<file path="src/rtl/gcd_requester_if.sv">
// Handshake bundle between gcd_requester and its environment.
// Carries the upstream operand stream (req_*), the GCD unit operand and result
// channels (ops_*, res_*), the downstream result record (out_*) and the
// done_cnt/err status.
//   master : requester side (drives req_rdy, ops_*, res_rdy, out_*, done_cnt, err)
//   slave  : environment side (source, GCD unit and sink)
interface gcd_requester_if #(
  parameter int unsigned WL   = 8,
  parameter int unsigned TAGW = 8
);
  logic            req_val;
  logic            req_rdy;
  logic [WL-1:0]   req_a;
  logic [WL-1:0]   req_b;
  logic            ops_val;
  logic            ops_rdy;
  logic [WL-1:0]   ops_a;
  logic [WL-1:0]   ops_b;
  logic            res_val;
  logic            res_rdy;
  logic [WL-1:0]   res_data;
  logic            out_val;
  logic            out_rdy;
  logic [WL-1:0]   out_a;
  logic [WL-1:0]   out_b;
  logic [WL-1:0]   out_gcd;
  logic [TAGW-1:0] out_tag;
  logic [15:0]     done_cnt;
  logic            err;

  modport master (
    input  req_val, req_a, req_b, ops_rdy, res_val, res_data, out_rdy,
    output req_rdy, ops_val, ops_a, ops_b, res_rdy,
           out_val, out_a, out_b, out_gcd, out_tag, done_cnt, err
  );

  modport slave (
    output req_val, req_a, req_b, ops_rdy, res_val, res_data, out_rdy,
    input  req_rdy, ops_val, ops_a, ops_b, res_rdy,
           out_val, out_a, out_b, out_gcd, out_tag, done_cnt, err
  );
endinterface

</file>
<file path="src/rtl/gcd_requester.sv">
// Initiator for a GCD compute unit. Operand pairs from upstream are queued in a
// DEPTH-entry FIFO, issued one at a time over ops_val/ops_rdy, and each result
// (res_val/res_rdy) is returned downstream as a record {a, b, gcd, tag}.
// Pairs with a zero operand are answered locally (gcd = a | b) without a GCD
// transaction. A sticky err flag sets after TMO cycles waiting for a result.
// Ports:
//   clk  : clock, rising edge
//   rst  : asynchronous active-high reset
//   bus  : gcd_requester_if.master (req_*, ops_*, res_*, out_*, done_cnt, err)
module gcd_requester #(
  parameter int unsigned WL    = 8,
  parameter int unsigned DEPTH = 4,
  parameter int unsigned TAGW  = 8,
  parameter int unsigned TMO   = 1024
) (
  input  logic            clk,
  input  logic            rst,
  gcd_requester_if.master bus
);

  localparam int unsigned AW = $clog2(DEPTH);
  localparam int unsigned CW = $clog2(TMO + 1);
  localparam logic [CW-1:0] TmoMax  = CW'(TMO);
  localparam logic [CW-1:0] TmoLast = CW'(TMO - 1);

  typedef enum logic [0:0] {StIdle, StWait} state_e;

  state_e          state_q;
  logic [AW:0]     wr_ptr_q, rd_ptr_q;
  logic [WL-1:0]   mem_a [DEPTH];
  logic [WL-1:0]   mem_b [DEPTH];
  logic [WL-1:0]   hold_a_q, hold_b_q;
  logic [TAGW-1:0] hold_tag_q, tag_q;
  logic [CW-1:0]   wait_cnt_q;
  logic            out_val_q;
  logic [WL-1:0]   out_a_q, out_b_q, out_gcd_q;
  logic [TAGW-1:0] out_tag_q;
  logic [15:0]     done_cnt_q;
  logic            err_q;

  logic          full, empty, head_zero, slot_free;
  logic          push, issue, bypass, pop, res_fire, out_fire;
  logic [WL-1:0] head_a, head_b;

  // Extra pointer bit distinguishes full from empty when the indices match.
  assign empty     = (wr_ptr_q == rd_ptr_q);
  assign full      = (wr_ptr_q[AW] != rd_ptr_q[AW]) &&
                     (wr_ptr_q[AW-1:0] == rd_ptr_q[AW-1:0]);
  assign head_a    = mem_a[rd_ptr_q[AW-1:0]];
  assign head_b    = mem_b[rd_ptr_q[AW-1:0]];
  assign head_zero = (head_a == '0) || (head_b == '0);
  assign slot_free = !out_val_q || bus.out_rdy;

  assign bus.req_rdy = !full;
  assign bus.ops_val = (state_q == StIdle) && !empty && !head_zero;
  assign bus.ops_a   = head_a;
  assign bus.ops_b   = head_b;
  assign bus.res_rdy = (state_q == StWait) && slot_free;

  assign push     = bus.req_val && !full;
  assign issue    = bus.ops_val && bus.ops_rdy;
  assign bypass   = (state_q == StIdle) && !empty && head_zero && slot_free;
  assign pop      = issue || bypass;
  assign res_fire = bus.res_val && bus.res_rdy;
  assign out_fire = out_val_q && bus.out_rdy;

  assign bus.out_val  = out_val_q;
  assign bus.out_a    = out_a_q;
  assign bus.out_b    = out_b_q;
  assign bus.out_gcd  = out_gcd_q;
  assign bus.out_tag  = out_tag_q;
  assign bus.done_cnt = done_cnt_q;
  assign bus.err      = err_q;

  // Storage carries no reset: only the pointers define which entries are live.
  always_ff @(posedge clk) begin
    if (push) begin
      mem_a[wr_ptr_q[AW-1:0]] <= bus.req_a;
      mem_b[wr_ptr_q[AW-1:0]] <= bus.req_b;
    end
  end

  always_ff @(posedge clk or posedge rst) begin
    if (rst) begin
      state_q    <= StIdle;
      wr_ptr_q   <= '0;
      rd_ptr_q   <= '0;
      hold_a_q   <= '0;
      hold_b_q   <= '0;
      hold_tag_q <= '0;
      tag_q      <= '0;
      wait_cnt_q <= '0;
      out_val_q  <= 1'b0;
      out_a_q    <= '0;
      out_b_q    <= '0;
      out_gcd_q  <= '0;
      out_tag_q  <= '0;
      done_cnt_q <= '0;
      err_q      <= 1'b0;
    end else begin
      if (push) wr_ptr_q <= wr_ptr_q + (AW+1)'(1);
      if (pop)  rd_ptr_q <= rd_ptr_q + (AW+1)'(1);

      if (out_fire) begin
        out_val_q  <= 1'b0;
        done_cnt_q <= done_cnt_q + 16'd1;
      end

      // A reload below overrides the clear above in the same cycle.
      unique case (state_q)
        StIdle: begin
          if (issue) begin
            hold_a_q   <= head_a;
            hold_b_q   <= head_b;
            hold_tag_q <= tag_q;
            tag_q      <= tag_q + TAGW'(1);
            wait_cnt_q <= '0;
            state_q    <= StWait;
          end else if (bypass) begin
            out_val_q <= 1'b1;
            out_a_q   <= head_a;
            out_b_q   <= head_b;
            out_gcd_q <= head_a | head_b;
            out_tag_q <= tag_q;
            tag_q     <= tag_q + TAGW'(1);
          end
        end
        StWait: begin
          // Counter saturates at TMO; err is sticky until reset.
          if (wait_cnt_q != TmoMax) wait_cnt_q <= wait_cnt_q + CW'(1);
          if (wait_cnt_q == TmoLast) err_q <= 1'b1;
          if (res_fire) begin
            out_val_q <= 1'b1;
            out_a_q   <= hold_a_q;
            out_b_q   <= hold_b_q;
            out_gcd_q <= bus.res_data;
            out_tag_q <= hold_tag_q;
            state_q   <= StIdle;
          end
        end
        default: state_q <= StIdle;
      endcase
    end
  end

endmodule

</file>
<file path="src/flat_wrapper.sv">
// flat-port wrapper written by rule: the top's interface ports become plain ports
module gcd_requester_flat 
#(
  parameter int unsigned WL    = 8,
  parameter int unsigned DEPTH = 4,
  parameter int unsigned TAGW  = 8,
  parameter int unsigned TMO   = 1024
)
  (clk, rst, bus_req_val, bus_req_a, bus_req_b, bus_ops_rdy, bus_res_val, bus_res_data, bus_out_rdy, bus_req_rdy, bus_ops_val, bus_ops_a, bus_ops_b, bus_res_rdy, bus_out_val, bus_out_a, bus_out_b, bus_out_gcd, bus_out_tag, bus_done_cnt, bus_err);
  gcd_requester_if #(.WL(WL), .TAGW(TAGW)) bus_i ();
  input  logic clk;
  input  logic rst;
  input wire logic [$bits(bus_i.req_val)-1:0] bus_req_val;
  input wire logic [$bits(bus_i.req_a)-1:0] bus_req_a;
  input wire logic [$bits(bus_i.req_b)-1:0] bus_req_b;
  input wire logic [$bits(bus_i.ops_rdy)-1:0] bus_ops_rdy;
  input wire logic [$bits(bus_i.res_val)-1:0] bus_res_val;
  input wire logic [$bits(bus_i.res_data)-1:0] bus_res_data;
  input wire logic [$bits(bus_i.out_rdy)-1:0] bus_out_rdy;
  output wire logic [$bits(bus_i.req_rdy)-1:0] bus_req_rdy;
  output wire logic [$bits(bus_i.ops_val)-1:0] bus_ops_val;
  output wire logic [$bits(bus_i.ops_a)-1:0] bus_ops_a;
  output wire logic [$bits(bus_i.ops_b)-1:0] bus_ops_b;
  output wire logic [$bits(bus_i.res_rdy)-1:0] bus_res_rdy;
  output wire logic [$bits(bus_i.out_val)-1:0] bus_out_val;
  output wire logic [$bits(bus_i.out_a)-1:0] bus_out_a;
  output wire logic [$bits(bus_i.out_b)-1:0] bus_out_b;
  output wire logic [$bits(bus_i.out_gcd)-1:0] bus_out_gcd;
  output wire logic [$bits(bus_i.out_tag)-1:0] bus_out_tag;
  output wire logic [$bits(bus_i.done_cnt)-1:0] bus_done_cnt;
  output wire logic [$bits(bus_i.err)-1:0] bus_err;
  assign bus_i.req_val = bus_req_val;
  assign bus_i.req_a = bus_req_a;
  assign bus_i.req_b = bus_req_b;
  assign bus_i.ops_rdy = bus_ops_rdy;
  assign bus_i.res_val = bus_res_val;
  assign bus_i.res_data = bus_res_data;
  assign bus_i.out_rdy = bus_out_rdy;
  assign bus_req_rdy = bus_i.req_rdy;
  assign bus_ops_val = bus_i.ops_val;
  assign bus_ops_a = bus_i.ops_a;
  assign bus_ops_b = bus_i.ops_b;
  assign bus_res_rdy = bus_i.res_rdy;
  assign bus_out_val = bus_i.out_val;
  assign bus_out_a = bus_i.out_a;
  assign bus_out_b = bus_i.out_b;
  assign bus_out_gcd = bus_i.out_gcd;
  assign bus_out_tag = bus_i.out_tag;
  assign bus_done_cnt = bus_i.done_cnt;
  assign bus_err = bus_i.err;
  gcd_requester #(.WL(WL), .DEPTH(DEPTH), .TAGW(TAGW), .TMO(TMO)) u_core (.clk(clk), .rst(rst), .bus(bus_i));
endmodule
</file>
<file path="config.mk">
export PLATFORM = ihp-sg13g2
export DESIGN_NAME = gcd_requester_flat
export DESIGN_NICKNAME = d
export VERILOG_FILES = /design/src/rtl/gcd_requester_if.sv /design/src/rtl/gcd_requester.sv /design/src/flat_wrapper.sv
export SDC_FILE = /design/constraint.sdc
export NUM_CORES = 1
export LEC_CHECK = 0
export CAP_MARGIN = 15
export CORE_AREA = 18 18 216 180
export CTS_CLUSTER_SIZE = 6
export DETAILED_ROUTE_END_ITERATION = 8
export DIE_AREA = 0 0 234 198
export DONT_BUFFER_PORTS = 1
export PLACE_DENSITY = 0.72
export SLEW_MARGIN = 25
export SYNTH_ARGS = -nofsm -noshare
export SYNTH_HDL_FRONTEND = slang
export SYNTH_SLANG_ARGS = --single-unit
export TNS_END_PERCENT = 50
</file>
<file path="constraint.sdc">
create_clock -name clk -period 2.18 [get_ports clk]
set_input_delay 0.436 -clock clk [delete_from_list [all_inputs] [get_ports clk]]
set_output_delay 0.436 -clock clk [all_outputs]
set_load 0.03 [all_outputs]
</file>
==> summary.txt, run 1 <==
Run status
  • Status: complete, but fails checks
  • Violated checks: fanout limit

CTS
  • Root buffer cell: buf_8
  • Post-CTS setup buffer count: 0
  • Htree depth: 5
  • Max clock buf depth: 3
  • Worst-skew pair later-pin latency: 0.38 ns
  • Clk pin slew, worst setup/hold paths: 0.03 ns
  • Clock sink count: 164
  • CTS tree: built
  • Num CTS Buffers: 49

Logic synthesis
  • Register area share after synthesis: 0.5781
  • Yosys Warn Count: 1
  • Synth area leaders: dfrbpq_1 58%, mux2_1 16%, mux4_1 4.4%
  • Synth Instances: 603
  • Synth area leader: dfrbpq_1
  • Synth Cell Area: 13900 µm²
  • Synth cell types: 35
  • Syn_area_per_cell: 23.05 µm²
  • Area share of the largest cell type after synthesis: 0.5781
  • FF+latch count, synth: 164

Power
  • Combinational share of power: 0.273
  • Sequential power share: 0.493
  • Worst vdd ir: 10.93 mV
  • P_sw: 3.794 mW
  • Power Internal: 9.791 mW
  • Power Dens Cells: 847.5 nW/µm²
  • Leakage power: 1081 nW
  • Power share of the clock group: 0.233
  • Sw Share: 0.2793
  • Total Power: 13.59 mW

Setup path
  • Buf/Inv on CP: 3
  • Max stage delay on crit path: 0.25 ns
  • Critical path's slowest cell: mux4_1
  • CP required: 1.74 ns
  • Critical path, cell by cell: buf_8 > mux4_1 > nor4_2 > a22oi_1 > inv_1 > nor3_1 > buf_4
  • Critical-path maximum fanout: 7
  • Crit Path Category: reg -> out
  • Crit. End Element: primary output
  • Worst setup SP type: flip-flop
  • Top delay family on crit path: buffers and inverters
  • Crit path DAT: 1.55 ns

STA
  • Fmax: 504.7 MHz
  • Worst-margin pin slew: 0.4694 ns
  • Max-fanout violation count: 1
  • Tmin final: 1.981 ns
  • RSZ-0062 raised after global routing: false
  • Slew Viols, Final: 0
  • Setup TNS: 0 ns
  • Final Skew: 0.01232 ns
  • Slew HR: 0.8128
  • Setup-failing EPs final: 0
  • Fin crit share: 0.9089
  • Final hold violation count: 0

Floorplanning
  • Total die area: 46330 µm²
  • Ports: 99
  • Starting density of the core: 0.4426
  • Core ar.: 31400 µm²
  • Die width: 234 µm
  • FP Rows: 42
  • Tapcells: 0
  • Die height: 198 µm

Route
  • Starting DRT DRC Count: 288
  • Initial DRT Pass Iterations: 6
  • Wire per inst: 33.85 µm
  • Overall routed net length: 25530 µm
  • Residual DRC count: 0
  • Antenna viol nets, final: 0
  • Vias per inst: 6.475
  • Via Count: 4882

Job
  • Maxcap violations: 0

Global route
  • Initial antenna violation count: 0
  • Vias in the first global route: 5131
  • Total GRT Usage: 0.07457
  • Largest net degree at the start of global routing: 17
  • Total congestion overflow: 0
  • Global-route wire length before repair: 39070 µm

Layout
  • Diodes inserted: 0
  • Fill count: 1655
  • Area delta synth->final: 15.35%
  • Commonest non-fill, non-tap cells in the layout: 162 x dfrbpq_1, 119 x mux2_1, 68 x buf_1
  • Layout net count: 782
  • Share of cells above drive strength 1: 0.09416
  • Most common cell after layout, fill and taps aside: dfrbpq_1

Placed design
  • Detailed Place HPWL: 19790 µm
  • GPL Wtd Cong: 0.4844
  • Buffers added on ports: 0

Worst hold path
  • Min-Delay Path Class: in -> reg
-- layer usage --
metal | up-vias | wire length, µm | track usage | part of all wire
Metal5 | - | 0 | 0 | 0
Metal4 | 0 | 491 | 0.0004728 | 0.019
Metal3 | 102 | 11930 | 0.1252 | 0.47
Metal2 | 2260 | 13110 | 0.1781 | 0.51
Metal1 | 2520 | - | - | -
-- final cells by class --
| class | instances | area, µm² | area share |
|---|---|---|---|
| Tie cell | 64 | 464.5 | 0.02898 |
| Multi-Input combinational cell | 365 | 5166 | 0.3222 |
| Inverter | 28 | 154.2 | 0.009621 |
| Clock buffer | 49 | 1504 | 0.09383 |
| Clock inverter | 4 | 21.77 | 0.001358 |
| Timing Repair Buffer | 80 | 682.2 | 0.04256 |
| Sequential cell | 164 | 8038 | 0.5014 |
-- cells in the mapped netlist --
library cell,count
a21oi_1,5
mux4_1,16
or3_1,1
nor4_2,4
nand3_1,13
and3_1,1
a21o_1,2
a22oi_1,3
buf_2,10
or2_1,7
nor4_1,6
o21ai_1,24
buf_16,2
nor2b_1,1
inv_1,28
a21oi_2,1
and4_1,3
nor3_1,21
xnor2_1,25
and2_1,6
buf_1,22
a221oi_1,17
xor2_1,12
dfrbpq_1,164
nor3_2,1
nor2_1,29
buf_8,4
nand2_1,34
nor2_2,1
mux2_1,119
tiehi,1
nand2b_1,4
nand3b_1,1
nand4_1,8
buf_4,7
-- power by group through the flow --
stage	logic [mW]	clock network, mW	registers (mW)
2_1_floorplan	2.99	0	6.43
3_3_place_gp	3.63	0	6.69
3_5_place_dp	3.71	0	6.74
4_1_cts	3.73	3.18	6.72
5_1_grt	4.08	3.32	6.83
6_report	3.72	3.17	6.70
-- path summary, 6_finish.rpt --
path | depth (start not counted) | slack, ns | start | endpoint
setup reg to reg | 9 | 0.29 | u_core.rd_ptr_q[0] | u_core.bus.out_a[4]
min in group asynchronous | 1 | 0.26 | rst | u_core.bus.done_cnt[15]
hold / removal | 1 | 0.19 | bus_req_b[0] | u_core.mem_b[2][0]
max in group asynchronous | 4 | 1.27 | rst | u_core.wait_cnt_q[6]
hold reg to reg | 1 | 0.30 | u_core.tag_q[7] | u_core.tag_q[7]
setup / recovery | 7 | 0.20 | u_core.rd_ptr_q[0] | bus_ops_val
-- kinds of logic after synthesis --
family	Yosys count	share of synthesized area
xor+xnor	37	0.03865
flops	164	0.5781
other cells	1	0.0005223
buf+inv	73	0.04962
compound gates	52	0.04190
mux	135	0.1992
simple gates	141	0.09192
-- flip-flops by register name, indices dropped and copies added, names as in the netlist --
signal	flops
u_core.bus.done_cnt	16
u_core.bus.err	1
u_core.bus.out_a	8
u_core.bus.out_b	8
u_core.bus.out_gcd	8
u_core.bus.out_tag	8
u_core.bus.out_val	1
u_core.hold_a_q	8
u_core.hold_b_q	8
u_core.hold_tag_q	8
u_core.mem_a	32
u_core.mem_b	32
u_core.rd_ptr_q	3
u_core.state_q	1
u_core.tag_q	8
u_core.wait_cnt_q	11
u_core.wr_ptr_q	3
-- what timing repair did --
| action | in CTS | in global routing |
|---|---|---|
| endpoints found under the setup margin | 0 | 10 |
| gates resized for setup | 0 | 11 |
| hold buffers | 0 | 0 |
| endpoints found under the hold margin | 0 | 0 |
-- worst reg2reg max path, delay by kind of cell (launching register included) --
family / cells / stage delay [ns]
mux: 1 / 0.27
compound gates: 3 / 0.49
buf+inv: 3 / 0.47
simple gates: 2 / 0.29
flops: 1 / 0.22
-- per-stage QoR --
stage / utilization / area [µm²] / std cells / setup slack (ns) / hold slack (ns)
after floorplan: - / 14360 / 666 / 0.4278 / 0.2697
after global placement: 0.4602 / 14450 / 701 / 0.1547 / 0.2960
after detailed placement: 0.4602 / 14450 / 701 / 0.1490 / 0.2894
after CTS: 0.5088 / 15970 / 754 / 0.004908 / 0.1654
after global routing: 0.5106 / 16030 / 754 / 0.02914 / 0.1433
final: 0.5106 / 16030 / 754 / 0.1986 / 0.1884
Note: power is estimated with default switching activity, not from simulation.
==> run 2: changes to the inputs <==
Settings changed: GPL_TIMING_DRIVEN from default to 0.
==> run 2 against run 1 <==
The run ends with fanout limit, setup timing unresolved. Sequential cell count is the same. Setup slack got worse by 0.25 ns. Sequential power is 0.9% lower. Worst hold slack got worse by 0.013 ns. Power up 3.8%. Clock skew up 0.011 ns. First-iteration DRC count shrank 8.7%. Design area up 4.1%. Count of clock-buffer cells in the layout is the same. Die area did not move. Routed wire length rose by 7.3%. Critical endpoint is now u_core.bus.out_gcd[1]. Largest cell class unchanged. Highest routed layer is now Metal5.
==> summary.txt, run 2 (synthesized netlist as in run 1, its figures left out) <==
Run status
  • Status: complete, but fails checks
  • Violated checks: fanout limit, setup timing

Power
  • Power Dens Cells: 845.3 nW/µm²
  • Leakage power: 1064 nW
  • Worst vdd ir: 10.04 mV

Layout
  • Design Area, Final: 16690 µm²
  • Sequential Area: 8038 µm²
  • Diodes inserted: 0
  • Most common cell after layout, fill and taps aside: dfrbpq_1
  • Fill count: 1568
  • Share of cells above drive strength 1: 0.1362
  • Area delta synth->final: 20.08%
  • Final Core Density: 0.5315
  • Fin cells: 771
  • Commonest non-fill, non-tap cells in the layout: 162 x dfrbpq_1, 119 x mux2_1, 64 x tiehi
  • Multi-input logic area: 5187 µm²
  • Layout net count: 799

STA
  • Slew HR: 0.8659
  • RSZ-0062 raised after global routing: true
  • Worst-margin pin slew: 0.3362 ns
  • Hold slack: 0.1750 ns
  • Final Skew: 0.02304 ns
  • Fin crit share: 1.023
  • Slew Viols, Final: 0
  • Setup-failing EPs final: 3
  • Final hold violation count: 0
  • Worst setup margin: -0.04937 ns
  • Tmin final: 2.229 ns
  • Fmax: 448.6 MHz
  • Max-fanout violation count: 1

Global route
  • Vias in the first global route: 5390
  • Total GRT Usage: 0.07942
  • Total congestion overflow: 0
  • Global-route wire length before repair: 41520 µm
  • Largest net degree at the start of global routing: 17
  • Initial antenna violation count: 0

Job
  • Maxcap violations: 0

Worst hold path
  • Min-Delay Path Class: in -> reg
  • WHS Endpoint: u_core.bus.done_cnt[0]
  • Hold Path Depth: 2
  • Min-delay src: bus_out_rdy

Setup path
  • Crit Path Category: reg -> reg
  • Reg2Reg Capture Point: u_core.bus.out_gcd[1]
  • Critical path, cell by cell: buf_16 > buf_16 > mux4_1 > nor4_2 > a22oi_1 > buf_4 > buf_1 > buf_8 > or2_1 > buf_2 > buf_2 > buf_8 > nor4_1 > a221oi_1
  • Critical-path maximum fanout: 8
  • Crit path DAT: 2.47 ns
  • Worst R2R Setup Slack: -0.05 ns
  • Critical path's slowest cell: mux4_1
  • CP required: 2.42 ns
  • Worst setup SP type: flip-flop
  • Critical Path Source: u_core.rd_ptr_q[0]
  • Crit. End Element: flip-flop
  • Max stage delay on crit path: 0.41 ns
  • Critical R2R Launch: u_core.rd_ptr_q[0]
  • R2R depth: 14

Route
  • Initial DRT Pass Iterations: 6
  • Overall routed net length: 27400 µm
  • Metal2 Routed Length: 13860 µm
  • Starting DRT DRC Count: 263
  • Metal4 wire len: 673 µm
  • Via Count: 5029
  • Wire length on Metal3: 12830 µm
  • Wire per inst: 35.53 µm
  • Antenna viol nets, final: 0
  • Residual DRC count: 0
  • Vias per inst: 6.523

Floorplanning
  • Tapcells: 0
  • Starting density of the core: 0.4426
  • Die height: 198 µm
  • Die width: 234 µm
  • FP Rows: 42
  • Total die area: 46330 µm²
  • Ports: 99
  • Core ar.: 31400 µm²

CTS
  • Worst-skew pair later-pin latency: 0.38 ns
  • Clk pin slew, worst setup/hold paths: 0.03 ns
  • Clock sink count: 164
  • Num CTS Buffers: 49
  • Max clock buf depth: 3
  • CTS tree: built
  • Htree depth: 5
  • Root buffer cell: buf_8

Placed design
  • Dpl cells: 710
  • Detailed Place HPWL: 20830 µm
  • Buffers added on ports: 0
  • Placed cell areas: 14670 µm²
  • GPL Wtd Cong: 0.4858
run 2: changes by cell type in the layout (fill, tap and decap cells not counted), moves of 6 or more:
| cell | previous run | this run |
|---|---|---|
| buf_2 | 4 | 12 |
| buf_1 | 68 | 55 |
| buf_8 | 37 | 43 |
| buf_4 | 4 | 11 |
| buf_16 | 16 | 25 |
run 2: what timing repair did:
item                                    CTS  global route
setup buffers                             4             5
endpoints found under the setup margin  110            46
pin swaps                                 6            16
resized for setup                        36            22
hold buffers                              0             0
run 2: how the worst max path moves through the flow:
stage | to | cells past startpoint
after floorplan | bus_ops_val | 8
after global placement | bus_ops_val | 8
after detailed placement | u_core.bus.out_a[2] | 16
after CTS | bus_ops_val | 8
after global routing | bus_ops_val | 8
final | u_core.bus.out_gcd[1] | 14
run 2: power breakdown:
group | internal (mW) | total [mW] | switching, mW
logic | 2.14 | 4.29 | 2.15
registers | 5.83 | 6.64 | 0.809
clock network | 2.18 | 3.18 | 0.998
run 2: worst max-delay path: cells and delay by family (launching register included):
kind | cells | cell delay (ns)
simple gates | 3 | 0.54
compound gates | 2 | 0.20
flops | 1 | 0.23
mux | 1 | 0.41
buf+inv | 8 | 0.72
run 2: final cells by class:
class                   count  area share
plain buffers              44     0.03392
clock buffers              49     0.09014
clock inverters             4    0.001305
inverters                  28    0.009568
multi-input cells         365      0.3109
flip-flops and latches    164      0.4817
tie cells                  64     0.02784
repair buffers             53     0.04469
run 2: stage by stage:
| step | total power [mW] | setup WS [ns] | setup TNS, ns |
|---|---|---|---|
| 3_3_place_gp | 10.33 | 0.08438 | 0 |
| 4_1_cts | 14.01 | -0.1027 | -0.1305 |
| 6_report | 14.11 | -0.04937 | -0.09826 |
| 5_1_grt | 14.72 | -0.1601 | -0.9720 |
| 3_5_place_dp | 10.61 | -0.6974 | -32.75 |
| 2_1_floorplan | 9.419 | 0.4278 | 0 |
run 2: per-layer routing:
layer   vias up  track usage  part of all wire
Metal4        5            0             0.025
Metal2     2364       0.1900              0.51
Metal1     2566            -                 -
Metal3       94       0.1335              0.47
Metal5        -            0            0.0011
